<file path="src/rtl/text_term_pkg.sv">
// Shared types and constants for the 70x30 terminal text writer.
//   state_t   : controller states
//   BS/LF/FF/CR/BLANK : ASCII codes interpreted by the controller
//   FIELD_W/FIELD_H and index widths, plus typed "last index" constants
package text_term_pkg;

    localparam int unsigned FIELD_W = 70;
    localparam int unsigned FIELD_H = 30;
    localparam int unsigned COL_W   = 7;
    localparam int unsigned ROW_W   = 5;
    localparam int unsigned ADDR_W  = ROW_W + COL_W;

    localparam logic [7:0] BS    = 8'h08;
    localparam logic [7:0] LF    = 8'h0A;
    localparam logic [7:0] FF    = 8'h0C;
    localparam logic [7:0] CR    = 8'h0D;
    localparam logic [7:0] BLANK = 8'h20;

    localparam logic [COL_W-1:0] COL_LAST = COL_W'(FIELD_W - 1);
    localparam logic [ROW_W-1:0] ROW_LAST = ROW_W'(FIELD_H - 1);

    typedef enum logic [1:0] {
        INIT   = 2'd0,
        IDLE   = 2'd1,
        WRITE  = 2'd2,
        SCROLL = 2'd3
    } state_t;

    // Row index increment, wrapping at FIELD_H.
    function automatic logic [ROW_W-1:0] row_inc(input logic [ROW_W-1:0] r);
        return (r == ROW_LAST) ? '0 : r + ROW_W'(1);
    endfunction

endpackage

</file>
<file path="src/rtl/text_row_mapper.sv">
// Maps a logical screen row to a physical RAM row: (top_row + row) mod FIELD_H.
//   top_row    : physical row currently shown at the top of the screen
//   row        : logical row, 0..FIELD_H-1
//   phys_row_c : physical row, combinational, always < FIELD_H
module text_row_mapper
    import text_term_pkg::*;
(
    input  logic [ROW_W-1:0] top_row,
    input  logic [ROW_W-1:0] row,
    output logic [ROW_W-1:0] phys_row_c
);

    localparam int unsigned SUM_W = ROW_W + 1;

    logic [SUM_W-1:0] sum_c;

    // Both operands are < FIELD_H, so one conditional subtract suffices.
    always_comb begin
        sum_c = {1'b0, top_row} + {1'b0, row};
        if (sum_c >= SUM_W'(FIELD_H)) begin
            phys_row_c = ROW_W'(sum_c - SUM_W'(FIELD_H));
        end else begin
            phys_row_c = sum_c[ROW_W-1:0];
        end
    end

endmodule

</file>
<file path="src/rtl/text_term_ctrl.sv">
// Terminal-style write controller for the 70x30 character text RAM.
//   clk, rst          : clock, asynchronous active-low reset
//   ch_valid/ch_data  : input byte stream; ch_ready high only in IDLE
//   wr_en/wr_addr/wr_data : text RAM write port, wr_addr = {phys_row, col}
//   cur_row/cur_col   : logical cursor position
//   top_row           : physical row displayed at the top (scroll base)
//   busy              : high whenever not IDLE
module text_term_ctrl
    import text_term_pkg::*;
(
    input  logic              clk,
    input  logic              rst,
    input  logic              ch_valid,
    input  logic [7:0]        ch_data,
    output logic              ch_ready,
    output logic              wr_en,
    output logic [ADDR_W-1:0] wr_addr,
    output logic [7:0]        wr_data,
    output logic [ROW_W-1:0]  cur_row,
    output logic [COL_W-1:0]  cur_col,
    output logic [ROW_W-1:0]  top_row,
    output logic              busy
);

    state_t            state, nxt_state;
    logic              nxt_wr_en;
    logic [ADDR_W-1:0] nxt_wr_addr;
    logic [7:0]        nxt_wr_data;
    logic [ROW_W-1:0]  nxt_cur_row, nxt_top_row;
    logic [COL_W-1:0]  nxt_cur_col;
    logic [ROW_W-1:0]  clr_row, nxt_clr_row;
    logic [COL_W-1:0]  clr_col, nxt_clr_col;
    logic              scroll_pend, nxt_scroll_pend;
    logic [ROW_W-1:0]  phys_row_c;
    logic              accept_c, printable_c, newline_c;

    text_row_mapper u_row_mapper (
        .top_row    (top_row),
        .row        (cur_row),
        .phys_row_c (phys_row_c)
    );

    assign accept_c    = ch_valid && ch_ready;
    assign printable_c = (ch_data >= 8'h20) && (ch_data <= 8'h7E);

    // State and registered outputs.
    always_ff @(posedge clk or negedge rst) begin
        if (!rst) begin
            state       <= INIT;
            wr_en       <= 1'b0;
            wr_addr     <= '0;
            wr_data     <= BLANK;
            cur_row     <= '0;
            cur_col     <= '0;
            top_row     <= '0;
            clr_row     <= '0;
            clr_col     <= '0;
            scroll_pend <= 1'b0;
            busy        <= 1'b1;
            ch_ready    <= 1'b0;
        end else begin
            state       <= nxt_state;
            wr_en       <= nxt_wr_en;
            wr_addr     <= nxt_wr_addr;
            wr_data     <= nxt_wr_data;
            cur_row     <= nxt_cur_row;
            cur_col     <= nxt_cur_col;
            top_row     <= nxt_top_row;
            clr_row     <= nxt_clr_row;
            clr_col     <= nxt_clr_col;
            scroll_pend <= nxt_scroll_pend;
            busy        <= (nxt_state != IDLE);
            ch_ready    <= (nxt_state == IDLE);
        end
    end

    // Next state; the registered write outputs describe the write of the coming cycle.
    always_comb begin
        nxt_state       = state;
        nxt_wr_en       = 1'b0;
        nxt_wr_addr     = wr_addr;
        nxt_wr_data     = wr_data;
        nxt_cur_row     = cur_row;
        nxt_cur_col     = cur_col;
        nxt_top_row     = top_row;
        nxt_clr_row     = clr_row;
        nxt_clr_col     = clr_col;
        nxt_scroll_pend = scroll_pend;
        newline_c       = 1'b0;

        unique case (state)
            INIT: begin
                // wr_en low only on the first cycle after reset: cell 0 not yet written.
                nxt_wr_en   = 1'b1;
                nxt_wr_data = BLANK;
                if (wr_en) begin
                    if (clr_col == COL_LAST) begin
                        if (clr_row == ROW_LAST) begin
                            nxt_state = IDLE;
                            nxt_wr_en = 1'b0;
                        end else begin
                            nxt_clr_row = clr_row + ROW_W'(1);
                            nxt_clr_col = '0;
                        end
                    end else begin
                        nxt_clr_col = clr_col + COL_W'(1);
                    end
                    nxt_wr_addr = {nxt_clr_row, nxt_clr_col};
                end
            end

            IDLE: begin
                if (accept_c) begin
                    if (printable_c) begin
                        nxt_state   = WRITE;
                        nxt_wr_en   = 1'b1;
                        nxt_wr_addr = {phys_row_c, cur_col};
                        nxt_wr_data = ch_data;
                        if (cur_col == COL_LAST) begin
                            newline_c = 1'b1;
                        end else begin
                            nxt_cur_col = cur_col + COL_W'(1);
                        end
                    end else if ((ch_data == LF) || (ch_data == CR)) begin
                        newline_c = 1'b1;
                    end else if (ch_data == BS) begin
                        if (cur_col != '0) begin
                            nxt_state   = WRITE;
                            nxt_wr_en   = 1'b1;
                            nxt_wr_addr = {phys_row_c, cur_col - COL_W'(1)};
                            nxt_wr_data = BLANK;
                            nxt_cur_col = cur_col - COL_W'(1);
                        end
                    end else if (ch_data == FF) begin
                        nxt_state       = INIT;
                        nxt_wr_en       = 1'b1;
                        nxt_wr_addr     = '0;
                        nxt_wr_data     = BLANK;
                        nxt_clr_row     = '0;
                        nxt_clr_col     = '0;
                        nxt_cur_row     = '0;
                        nxt_cur_col     = '0;
                        nxt_top_row     = '0;
                        nxt_scroll_pend = 1'b0;
                    end
                end
            end

            WRITE: begin
                if (scroll_pend) begin
                    nxt_state       = SCROLL;
                    nxt_scroll_pend = 1'b0;
                    nxt_wr_en       = 1'b1;
                    nxt_wr_addr     = {clr_row, COL_W'(0)};
                    nxt_wr_data     = BLANK;
                    nxt_clr_col     = '0;
                end else begin
                    nxt_state = IDLE;
                end
            end

            SCROLL: begin
                if (clr_col == COL_LAST) begin
                    nxt_state = IDLE;
                end else begin
                    nxt_clr_col = clr_col + COL_W'(1);
                    nxt_wr_en   = 1'b1;
                    nxt_wr_addr = {clr_row, nxt_clr_col};
                    nxt_wr_data = BLANK;
                end
            end

            default: nxt_state = INIT;
        endcase

        // Newline: step down, or at the bottom rotate top_row and blank the old top row.
        if (newline_c) begin
            nxt_cur_col = '0;
            if (cur_row != ROW_LAST) begin
                nxt_cur_row = cur_row + ROW_W'(1);
            end else begin
                nxt_top_row = row_inc(top_row);
                nxt_clr_row = top_row;
                nxt_clr_col = '0;
                if (nxt_state == WRITE) begin
                    nxt_scroll_pend = 1'b1;
                end else begin
                    nxt_state   = SCROLL;
                    nxt_wr_en   = 1'b1;
                    nxt_wr_addr = {top_row, COL_W'(0)};
                    nxt_wr_data = BLANK;
                end
            end
        end
    end

endmodule

</file>
<file path="config.mk">
export PLATFORM = asap7
export DESIGN_NAME = text_term_ctrl
export DESIGN_NICKNAME = d
export VERILOG_FILES = /design/src/rtl/text_term_pkg.sv /design/src/rtl/text_row_mapper.sv /design/src/rtl/text_term_ctrl.sv
export SDC_FILE = /design/constraint.sdc
export NUM_CORES = 1
export LEC_CHECK = 0
export BUFFER_PORTS_ARGS = -buffer_cell BUFx2_ASAP7_75t_R
export CAP_MARGIN = 20
export CORE_UTILIZATION = 50
export CORNER = BC
export CTS_BUF_LIST = BUFx4_ASAP7_75t_R
export DETAILED_ROUTE_END_ITERATION = 7
export GPL_ROUTABILITY_DRIVEN = 1
export PLACE_DENSITY = 0.75
export SLEW_MARGIN = 20
export SYNTH_ARGS = -nofsm -noshare
export SYNTH_HDL_FRONTEND = slang
export SYNTH_SLANG_ARGS = --single-unit
</file>
<file path="constraint.sdc">
# times in ps, capacitances in fF
create_clock -name clk -period 350 [get_ports clk]
set_clock_uncertainty 10 [all_clocks]
set_input_delay 17.5 -clock clk [delete_from_list [all_inputs] [get_ports clk]]
set_output_delay 17.5 -clock clk [all_outputs]
set_load 2 [all_outputs]
</file>
# Word-level counts from Yosys, hierarchy flattened
# Cells that the tools add are included.
# Widths: inputs -> output; s select.
[word_totals] regBits=55 inputBits=11 elab_cells=170
[classes] n_eq_ne=18 order_cmp=3 addsub=8 mux=120 n_reduce_logical=9
[op_table] op="$mux 7" count=21
[op_table] op="$mux 12" count=12
[op_table] op="$mux 5" count=28
[op_table] op="$mux 8" count=11
[op_table] op="$pmux 12 s4" count=1
[op_table] op="$eq 8x4->1 const B" count=4
[op_table] op="$pmux 8 s4" count=1
[op_table] op="$mux 2" count=14
[op_table] op="$pmux 7 s4" count=1
[op_table] op="$mux 1" count=27
[op_table] op="$add 5x1->5 const B" count=3
[op_table] op="$add 7x1->7 const B" count=2
[op_table] op="$eq 7x7->1 const B" count=2
[op_table] op="$eq 5x5->1 const B" count=2
[op_table] op="$pmux 5 s2" count=1
[op_table] op="$ge 8x6->1 const B" count=1
[op_table] op="$le 8x7->1 const B" count=1
[op_table] op="$pmux 2 s4" count=1
[op_table] op="$reduce_bool 7->1" count=1
[op_table] op="$sub 7x1->7 const B" count=1
[op_table] op="$add 5x5->6" count=1
[op_table] op="$eq 2x2->1 const B" count=3
[op_table] op="$ge 6x5->1 const B" count=1
[op_table] op="$ne 3x3->1 const B" count=2
[op_table] op="13 further kinds" count=16

# Longest topological paths before layout
# Gate-level depths: netlist of run 1.
[logic_depth] ltp_word=12 depth_mapped=10 mapped_depth_nobuf=9

# By module
# Synthesis of run 1 repeated with hierarchy kept, for this count alone.
[hier_totals] hier_cells=588 area_unflattened_um2=72.098
[by_module_without_submodules] module="text_term_ctrl" area_each_um2=65.727 cells_each=534 instances=1
[by_module_without_submodules] module="text_row_mapper" area_each_um2=6.371 cells_each=54 instances=1

# Least setup slack after synthesis of run 1
# No wires, ideal clock.
[synth_path] kind="register -> register" from="register top_row[0]" to="register wr_addr[8]" path_buffers=1 setup_slack_ps=93.0 required_time_ps=325.3 stages_incl_launch_ff=9 arrival_ps=232.2 path_cell_list="DFFASRHQNx1 BUFx2 OR2x2 FAx1 AND2x2 AND4x1 OAI21x1 AO221x1 OA31x2"
[synth_via] elab_chain_cells=12
[synth_lines] element="start, declared" line="text_term_ctrl.sv:21" source="output logic [ROW_W-1:0] top_row,"
[synth_lines] element="start signal, assigned" line="text_term_ctrl.sv:68" source="top_row <= nxt_top_row;"
[synth_lines] element="$add 5x5->6 (*)" line="text_row_mapper.sv:19" source="sum_c = {1'b0, top_row} + {1'b0, row};"
[synth_lines] element="$sub 5x5->5 / $ge 6x5->1 (equally long branches)" line="text_row_mapper.sv:21, text_row_mapper.sv:20"
[synth_lines] element="$mux 5 (*)" line="text_row_mapper.sv:20" source="if (sum_c >= SUM_W'(FIELD_H)) begin"
[synth_lines] element="$mux 12" line="text_term_ctrl.sv:127" source="if (cur_col != '0) begin"
[synth_lines] element="$mux 12" line="text_term_ctrl.sv:126" source="end else if (ch_data == BS) begin"
[synth_lines] element="$mux 12" line="text_term_ctrl.sv:124" source="end else if ((ch_data == LF) || (ch_data == CR)) begin"
[synth_lines] element="$mux 12 (*)" line="text_term_ctrl.sv:114" source="if (printable_c) begin"
[synth_lines] element="$mux 12 (*)" line="text_term_ctrl.sv:113" source="if (accept_c) begin"
[synth_lines] element="$pmux 12 s4 (*)" line="text_term_ctrl.sv:91" source="unique case (state)"
[synth_lines] element="$mux 12" line="text_term_ctrl.sv:185" source="if (nxt_state == WRITE) begin"
[synth_lines] element="$mux 12" line="text_term_ctrl.sv:179" source="if (cur_row != ROW_LAST) begin"
[synth_lines] element="$mux 12 (*)" line="text_term_ctrl.sv:177" source="if (newline_c) begin"
[synth_lines] element="via nxt_wr_addr[8]" line="text_term_ctrl.sv:27" source="logic [ADDR_W-1:0] nxt_wr_addr;"
[synth_lines] element="end signal, assigned" line="text_term_ctrl.sv:64" source="wr_addr <= nxt_wr_addr;"
[synth_lines] element="end, declared" line="text_term_ctrl.sv:17" source="output logic [ADDR_W-1:0] wr_addr,"
# The timed path passes the listed nets; every way through them passes the cells marked *.
# A chain may end at the register's enable or synchronous reset.

# Worst setup path in the final report of run 1
[layout_path] from="register cur_col[1]" to="register wr_addr[9]"
[layout_via] elab_chain_cells=11
[layout_lines] element="start, declared" line="text_term_ctrl.sv:20" source="output logic [COL_W-1:0] cur_col,"
[layout_lines] element="start signal, assigned" line="text_term_ctrl.sv:67" source="cur_col <= nxt_cur_col;"
[layout_lines] element="$reduce_bool 7->1" line="text_term_ctrl.sv:127"
[layout_lines] element="$mux 2" line="text_term_ctrl.sv:127"
[layout_lines] element="$mux 2" line="text_term_ctrl.sv:126"
[layout_lines] element="$mux 2" line="text_term_ctrl.sv:124"
[layout_lines] element="$mux 2" line="text_term_ctrl.sv:114"
[layout_lines] element="$mux 2" line="text_term_ctrl.sv:113"
[layout_lines] element="$pmux 2 s4" line="text_term_ctrl.sv:91"
[layout_lines] element="$eq 2x2->1" line="text_term_ctrl.sv:185"
[layout_lines] element="$mux 12" line="text_term_ctrl.sv:185"
[layout_lines] element="$mux 12" line="text_term_ctrl.sv:179"
[layout_lines] element="$mux 12 (*)" line="text_term_ctrl.sv:177"
[layout_lines] element="via nxt_wr_addr[9]" line="text_term_ctrl.sv:27"
# Marked as above.

==> flow_summary.yaml, run 1 <==
routing:
  via_per_inst: 7.68
  ant_nets: 0
  dr_wl_m3_um: 747
  vias: 5306
  maxUsedRoutingLayer: "M6"
  wl_mm: 1.47
  wl_m4_um: 148
  dr.pass1.iters: 4
  wl_per_cell_um: 2.12
  routedLengthm2_um: 538
  drt_iter0_markers: 181
  drcViolationCount: 0
floorplanning:
  num_io_pins: 51
  die-area_um2: 178
  core_area_um2: 125
  die_x_um: 13.3
  start_util_pct: 51.5
  die_h_um: 13.3
  rows: 41
power_and_ir_drop:
  p_sw_share_pct: 45.3
  power_density_mw_per_mm2: 18800
  p_clk_share_pct: 8.8
  switchingPower_mw: 0.614
  p_int_mw: 0.741
  pwr-share-seq_pct: 32.1
  combPwrFrac_pct: 59.1
  ir_worst_vdd_mv: 8.62
  p_total_mw: 1.36
  p_leak_nw: 39.3
clock_network:
  cts_tree: "done"
  cts_root_buffer: "BUFx4"
  clockBufferDepth: 2
  cts.repair.resized: 0
  cts_made_buffers: 5
  insertion_delay_ps: 47
  clk_pin_slew_ps: 23
  cts_sinks: 55
  cts-htree-levels: 2
global_routing:
  grt_pass1_vias: 4733
  grt_max_degree: 56
  gr-usage-all-layers_pct: 10.2
  grt_pass1_wl_mm: 2.36
  gr-total-overflow: 0
logic_synthesis:
  synthDistinctLibCells: 48
  postSynthCellCount: 514
  synth_comb_area_leader: "compound AO/OA/AOI/OAI gates"
  synth_seq_cells: 55
  yosysWarningCount: 1
  synth_fa_ha_area_share_pct: 0.725
  syn-cell-area_um2: 64.4
  synthSimpleGateAreaFrac_pct: 25.2
  synth_xor_area_share_pct: 2.74
  ys.flop_type: "DFFASRHQNx1"
  synth_compound_area_share_pct: 30.5
  synth_seq_area_share_pct: 32.4
  synthArstFlopShare_pct: 100
  syn_area_per_cell_um2: 0.125
sta:
  layout_worst_path_cycle_share_pct: 80.5
  setup_viol: 0
  rsz0062_at_grt: "no"
  slew_viol_final: 0
  max_freq_mhz: 3550
  whs_ps: 2.74
  relSlewSlack_pct: 39.8
  tightest_slew_ps: 193
  worst_slack_ps: 68.3
  tns_ps: 0
  fin_crit_ps: 282
  hold_viol_final: 0
flow_run:
  drv_cap: 0
hold_path:
  hp-class: "input pin to register"
setup_path:
  worstSetupEndpointType: "register"
  cp_num_buf_inv: 2
  crit_family: "simple AND/OR/NAND/NOR gates"
  cp_slowest_stage_delay_ps: 71
  worstPathMaxFanout: 15
  crit_chain: "INVx1 -> OR3x1 -> OR4x2 -> AOI211x1 -> BUFx3 -> NAND2x1 -> OA211x2 -> OAI22x1"
  cp.required_ps: 375
  arrival_ps: 307
  start_kind: "register"
  crit_slowest_cell: "DFFASRHQNx1"
  critPathKind: "register to register"
cells_and_area:
  nNetsFinal: 621
  final_cell_mix: "INVx1 (69), BUFx2 (60), DFFASRHQNx1 (55), TIEHIx1 (55), AO21x1 (49)"
  finish.utilization_pct: 57.8
  drive_above_1_share_pct: 31.5
  num-fill-cells: 691
  antenna_cells: 0
  area_growth_pct: 12.3
  final_area_um2: 72.3
  final_common_cell: "INVx1"
  layoutNonFillerInstCount: 691
placed_design:
  dpl.hpwl_mm: 1.10
  dpl.cell_count: 674
  place_area_um2: 70.9
  gp_congestion: 0.558
  port_buffers: 50
  dp_slack_ps: 67.9
outcome:
  outcome: "complete, no violations"
-- worst paths after layout --
kind                                         from                   end  slack, ps  cells past startpoint
max                        cur_col[1]$_DFFE_PN0P_  wr_addr[9]$_DFF_PN0_         68                      8
min                                    ch_data[4]  wr_data[4]$_DFF_PN0_          3                      4
max reg2reg                cur_col[1]$_DFFE_PN0P_  wr_addr[9]$_DFF_PN0_         68                      8
min reg2reg                  wr_data[7]$_DFF_PN0_  wr_data[7]$_DFF_PN0_         35                      2
max in group asynchronous                     rst  wr_data[5]$_DFF_PN1_        255                      2
min in group asynchronous                     rst  top_row[3]$_DFF_PN0_          5                      2
-- power by group through the flow --
| stage | Combinational (mW) | Clock [mW] | Sequential (mW) |
|---|---|---|---|
| after detailed placement | 0.792 | 0 | 0.441 |
| after CTS | 0.797 | 0.120 | 0.434 |
| after floorplan | 0.743 | 0 | 0.371 |
| final | 0.801 | 0.119 | 0.435 |
| after global routing | 0.834 | 0.127 | 0.443 |
| after global placement | 0.784 | 0 | 0.440 |
-- cell families (layout without fill, tap and decap cells) --
logic type               Yosys count  in the layout
flip-flops                        55             55
XOR/XNOR                          11             11
buffers and inverters            101            142
adder cells (fa/ha/maj)            3              3
AND/OR/NAND/NOR                  173            173
AO/OA/AOI/OAI                    170            170
other                              1             55
-- flip-flops by register name, summed over array words and instances (netlist names) --
signal and count:
wr_addr 12, wr_data 8, clr_col 7, cur_col 7, clr_row 5, cur_row 5
top_row 5, state 2, busy 1, ch_ready 1, scroll_pend 1, wr_en 1
-- worst min-delay path, cell delays in order --
cell and delay, ps:
BUFx2 10, BUFx2 15, AND3x1 13, OA21x2 16
-- Yosys cell counts (8+ instances only) --
cell type / count / area, um^2
AND2x2: 28 / 2.45
AND3x1: 19 / 1.66
AND4x1: 10 / 1.02
AO21x1: 49 / 4.29
AOI21x1: 15 / 1.75
BUFx2: 25 / 1.82
DFFASRHQNx1: 55 / 20.8
INVx1: 69 / 3.02
NAND2x1: 22 / 1.92
NOR2x1: 23 / 2.01
OA211x2: 21 / 2.45
OA21x2: 30 / 3.06
OAI21x1: 14 / 1.63
OR2x2: 10 / 0.875
OR3x1: 33 / 2.89
OR4x1: 12 / 1.22
XNOR2x2: 8 / 1.28
-- area by class of cell --
class	instances	area (um^2)	area share, %
timing repair buffer	64	4.72	6.54
multi-input combinational	357	38.1	52.7
tap	82	2.39	3.31
clock buffer	5	0.510	0.706
clock inverter	2	0.160	0.222
sequential	55	20.8	28.8
tie	55	2.41	3.33
inverter	71	3.13	4.34
-- metal layers --
layer,GRT usage [%],vias up
M7,0,-
M6,0,0
M5,2.23,2
M4,2.95,35
M3,21.1,359
M2,23.4,2965
M1,-,1945
-- repair_timing --
action                                  in CTS  in global routing
endpoints found under the hold margin       11                  0
setup buffers                                0                  0
endpoints found under the setup margin       0                  0
hold buffers                                10                  0
Note: power is estimated with default switching activity, not from simulation.
==> inputs of run 2 (changes only) <==
--- a/config.mk
+++ b/config.mk
@@ -5,6 +5,7 @@
 export SDC_FILE = /design/constraint.sdc
 export NUM_CORES = 1
 export LEC_CHECK = 0
+export ABC_AREA = 1
 export BUFFER_PORTS_ARGS = -buffer_cell BUFx2_ASAP7_75t_R
 export CAP_MARGIN = 20
 export CORE_UTILIZATION = 50
==> constraint.sdc (replaced) <==
# times in ps, capacitances in fF
create_clock -name clk -period 274 [get_ports clk]
set_clock_uncertainty 10 [all_clocks]
set_input_delay 13.7 -clock clk [delete_from_list [all_inputs] [get_ports clk]]
set_output_delay 13.7 -clock clk [all_outputs]
set_load 2 [all_outputs]
==> run 2 against run 1 <==
Maximum frequency increased by 8.3%. Register-to-register slack lost 54 ps. Setup slack worse by 54 ps. Sequential share of layout area fell by 3.7 points. Area after synthesis rose by 11%. Die area up 9.6%. Total power is 71% lower. Clock power is 31% higher. Critical path type unchanged. Critical endpoint is now top_row[0]$_DFF_PN0_.
==> flow_summary.yaml, run 2 <==
sta:
  max_freq_mhz: 3840
  worst_slack_ps: 13.9
  hold_viol_final: 0
  setup_viol: 0
  rsz0062_at_grt: "no"
  fin_crit_ps: 260
  tns_ps: 0
  relSlewSlack_pct: 67.5
  tightest_slew_ps: 104
  layout_worst_path_cycle_share_pct: 94.9
  slew_viol_final: 0
logic_synthesis:
  synthDistinctLibCells: 40
  synth_xor_area_share_pct: 4.25
  synth_most_common_cell: "INVx1"
  syn_area_per_cell_um2: 0.121
  synth_seq_cells: 55
  synth.top_cell.area_share_pct: 29.1
  synth_fa_ha_area_share_pct: 0.285
  syn-cell-area_um2: 71.7
  ys_top_cells_by_area: "DFFASRHQNx1 (29%), NOR2x1 (9.0%), NAND2x1 (8.7%)"
  synth_seq_area_share_pct: 29.1
  synth_commonest_cells: "INVx1 (89), NOR2x1 (74), NAND2x1 (71), DFFASRHQNx1 (55), AOI21x1 (47)"
  synthSimpleGateAreaFrac_pct: 29.9
  ys.flop_type: "DFFASRHQNx1"
  synthArstFlopShare_pct: 100
  yosys.area.top_type: "DFFASRHQNx1"
  yosysWarningCount: 1
  synth_comb_area_leader: "simple AND/OR/NAND/NOR gates"
  synth_compound_area_share_pct: 26.7
  postSynthCellCount: 592
routing:
  drcViolationCount: 0
  wl_mm: 1.53
  drt_iter0_markers: 84
  ant_nets: 0
  wl_m4_um: 153
  wl_per_cell_um: 1.88
  dr_wl_m3_um: 797
  vias: 5420
  via_per_inst: 6.63
  dr.pass1.iters: 4
  routedLengthm2_um: 538
floorplanning:
  die_h_um: 14.0
  num_io_pins: 51
  die-area_um2: 195
  core_area_um2: 142
  start_util_pct: 50.6
  rows: 44
  die_x_um: 14.0
cells_and_area:
  final_cell_mix: "INVx1 (88), BUFx2 (75), NOR2x1 (74), NAND2x1 (71)"
  largest_register_ffs: 12
  multi_input_area_um2: 43.8
  reg.largest.list: "wr_addr (12), wr_data (8)"
  regMostFlops: "wr_addr"
  num-fill-cells: 741
  seqCellArea_um2: 20.8
  nNetsFinal: 741
  layoutNonFillerInstCount: 818
  finish.utilization_pct: 58.5
  drive_above_1_share_pct: 28.4
  final_common_cell: "INVx1"
  area_growth_pct: 15.7
  antenna_cells: 0
hold_path:
  hp-class: "input pin to register"
clock_network:
  cts_made_buffers: 5
  cts-htree-levels: 2
  cts_setup_buffers: 0
  cts_tree: "done"
  clk_pin_slew_ps: 23
  cts_sinks: 55
  insertion_delay_ps: 46
  clockBufferDepth: 2
  cts_root_buffer: "BUFx4"
global_routing:
  gr-total-overflow: 0
  grt_pass1_vias: 5159
  grt_pass1_wl_mm: 2.46
  gr-usage-all-layers_pct: 9.80
  grt_max_degree: 29
setup_path:
  worstPathMaxFanout: 8
  arrival_ps: 285
  start_kind: "register"
  worstSetupEndpointType: "register"
  cp.required_ps: 299
  critPathKind: "register to register"
placed_design:
  port_buffers: 50
  gp_congestion: 0.571
  dpl.cell_count: 785
  dpl.hpwl_mm: 1.24
  dp_slack_ps: 18.3
power_and_ir_drop:
  p_leak_nw: 53.4
  ir_worst_vdd_mv: 2.27
  power_density_mw_per_mm2: 4790
flow_run:
  drv_cap: 0
outcome:
  outcome: "complete, no violations"
run 2: changes by cell type after synthesis, sizes merged, moves of 14 or more:
cell,before,now
OAI21,14,31
NAND2,22,80
AOI21,15,47
NOR2,23,81
INV,71,99
OR3,35,1
XOR2,3,18
OA21,30,16
OA211,21,2
run 2: what timing repair did:
action / 4_1_cts / 5_1_grt
gates resized for setup: 0 / 0
endpoints found under the hold margin: 37 / 0
hold buffers: 25 / 0
setup endpoints to repair: 0 / 0
run 2: logic make-up (layout without fill, tap and decap cells):
| family | after synthesis | count (layout) |
|---|---|---|
| compound gates | 167 | 167 |
| flops | 55 | 55 |
| buf+inv | 126 | 210 |
| fa+ha+maj | 1 | 1 |
| simple gates | 223 | 223 |
| xor+xnor | 19 | 19 |
| other cells | 1 | 55 |
run 2: power by group:
| group | total (mW) | switching (mW) | internal, mW |
|---|---|---|---|
| registers | 0.199 | 0 | 0.199 |
| logic | 0.0428 | 0.0297 | 0.0130 |
| clock network | 0.156 | 0.105 | 0.0503 |
| total | 0.397 | 0.135 | 0.262 |
run 2: per-stage QoR:
stage / hold WS (ps) / total power [mW] / cell area, um^2
2_1_floorplan: -22.1 / 0.227 / 74.1
3_3_place_gp: 23.1 / 0.241 / 80.4
3_5_place_dp: 22.1 / 0.242 / 80.4
4_1_cts: 0.301 / 0.398 / 82.9
5_1_grt: 2.75 / 0.408 / 82.9
6_report: 2.62 / 0.397 / 82.9
run 2: final cells by class:
class | count | share of cell area [%]
Clock buffer | 5 | 0.615
Timing Repair Buffer | 103 | 9.62
Sequential cell | 55 | 25.1
Inverter | 99 | 5.50
Tap cell | 88 | 3.09
Multi-Input combinational cell | 410 | 52.8
Clock inverter | 3 | 0.281
Tie cell | 55 | 2.90
run 2: path summary, 6_finish.rpt:
path	startpoint	endpoint	slack, ps	depth (start not counted)
max reg2reg	state[0]$_DFF_PN0_	top_row[0]$_DFF_PN0_	14	10
min in group asynchronous	rst	wr_data[5]$_DFF_PN1_	10	6
min reg2reg	wr_data[7]$_DFF_PN0_	wr_data[7]$_DFF_PN0_	36	2
max	state[0]$_DFF_PN0_	top_row[0]$_DFF_PN0_	14	10
max in group asynchronous	rst	cur_col[1]$_DFFE_PN0P_	198	6
min	ch_data[5]	wr_data[5]$_DFF_PN1_	3	6
run 2: per-layer routing:
layer / vias to the layer above / share of wire, % / global-route usage (%)
M1: 2115 / - / -
M3: 324 / 52 / 21.0
M5: 0 / 2.9 / 2.77
M2: 2939 / 35 / 21.5
M4: 42 / 10 / 2.04
M7: - / 0 / 0
M6: 0 / 0 / 0
run 2: worst max-delay path, cell delays in order, from the launching register on:
cell	delay (ps)
DFFASRHQNx1	50
INVx3	10
NAND2x2	15
NOR2x2	21
NAND3x1	20
AOI21x1	21
NAND2x2	27
BUFx3	25
NAND2x1	21
NOR2x1	11
AO21x1	13
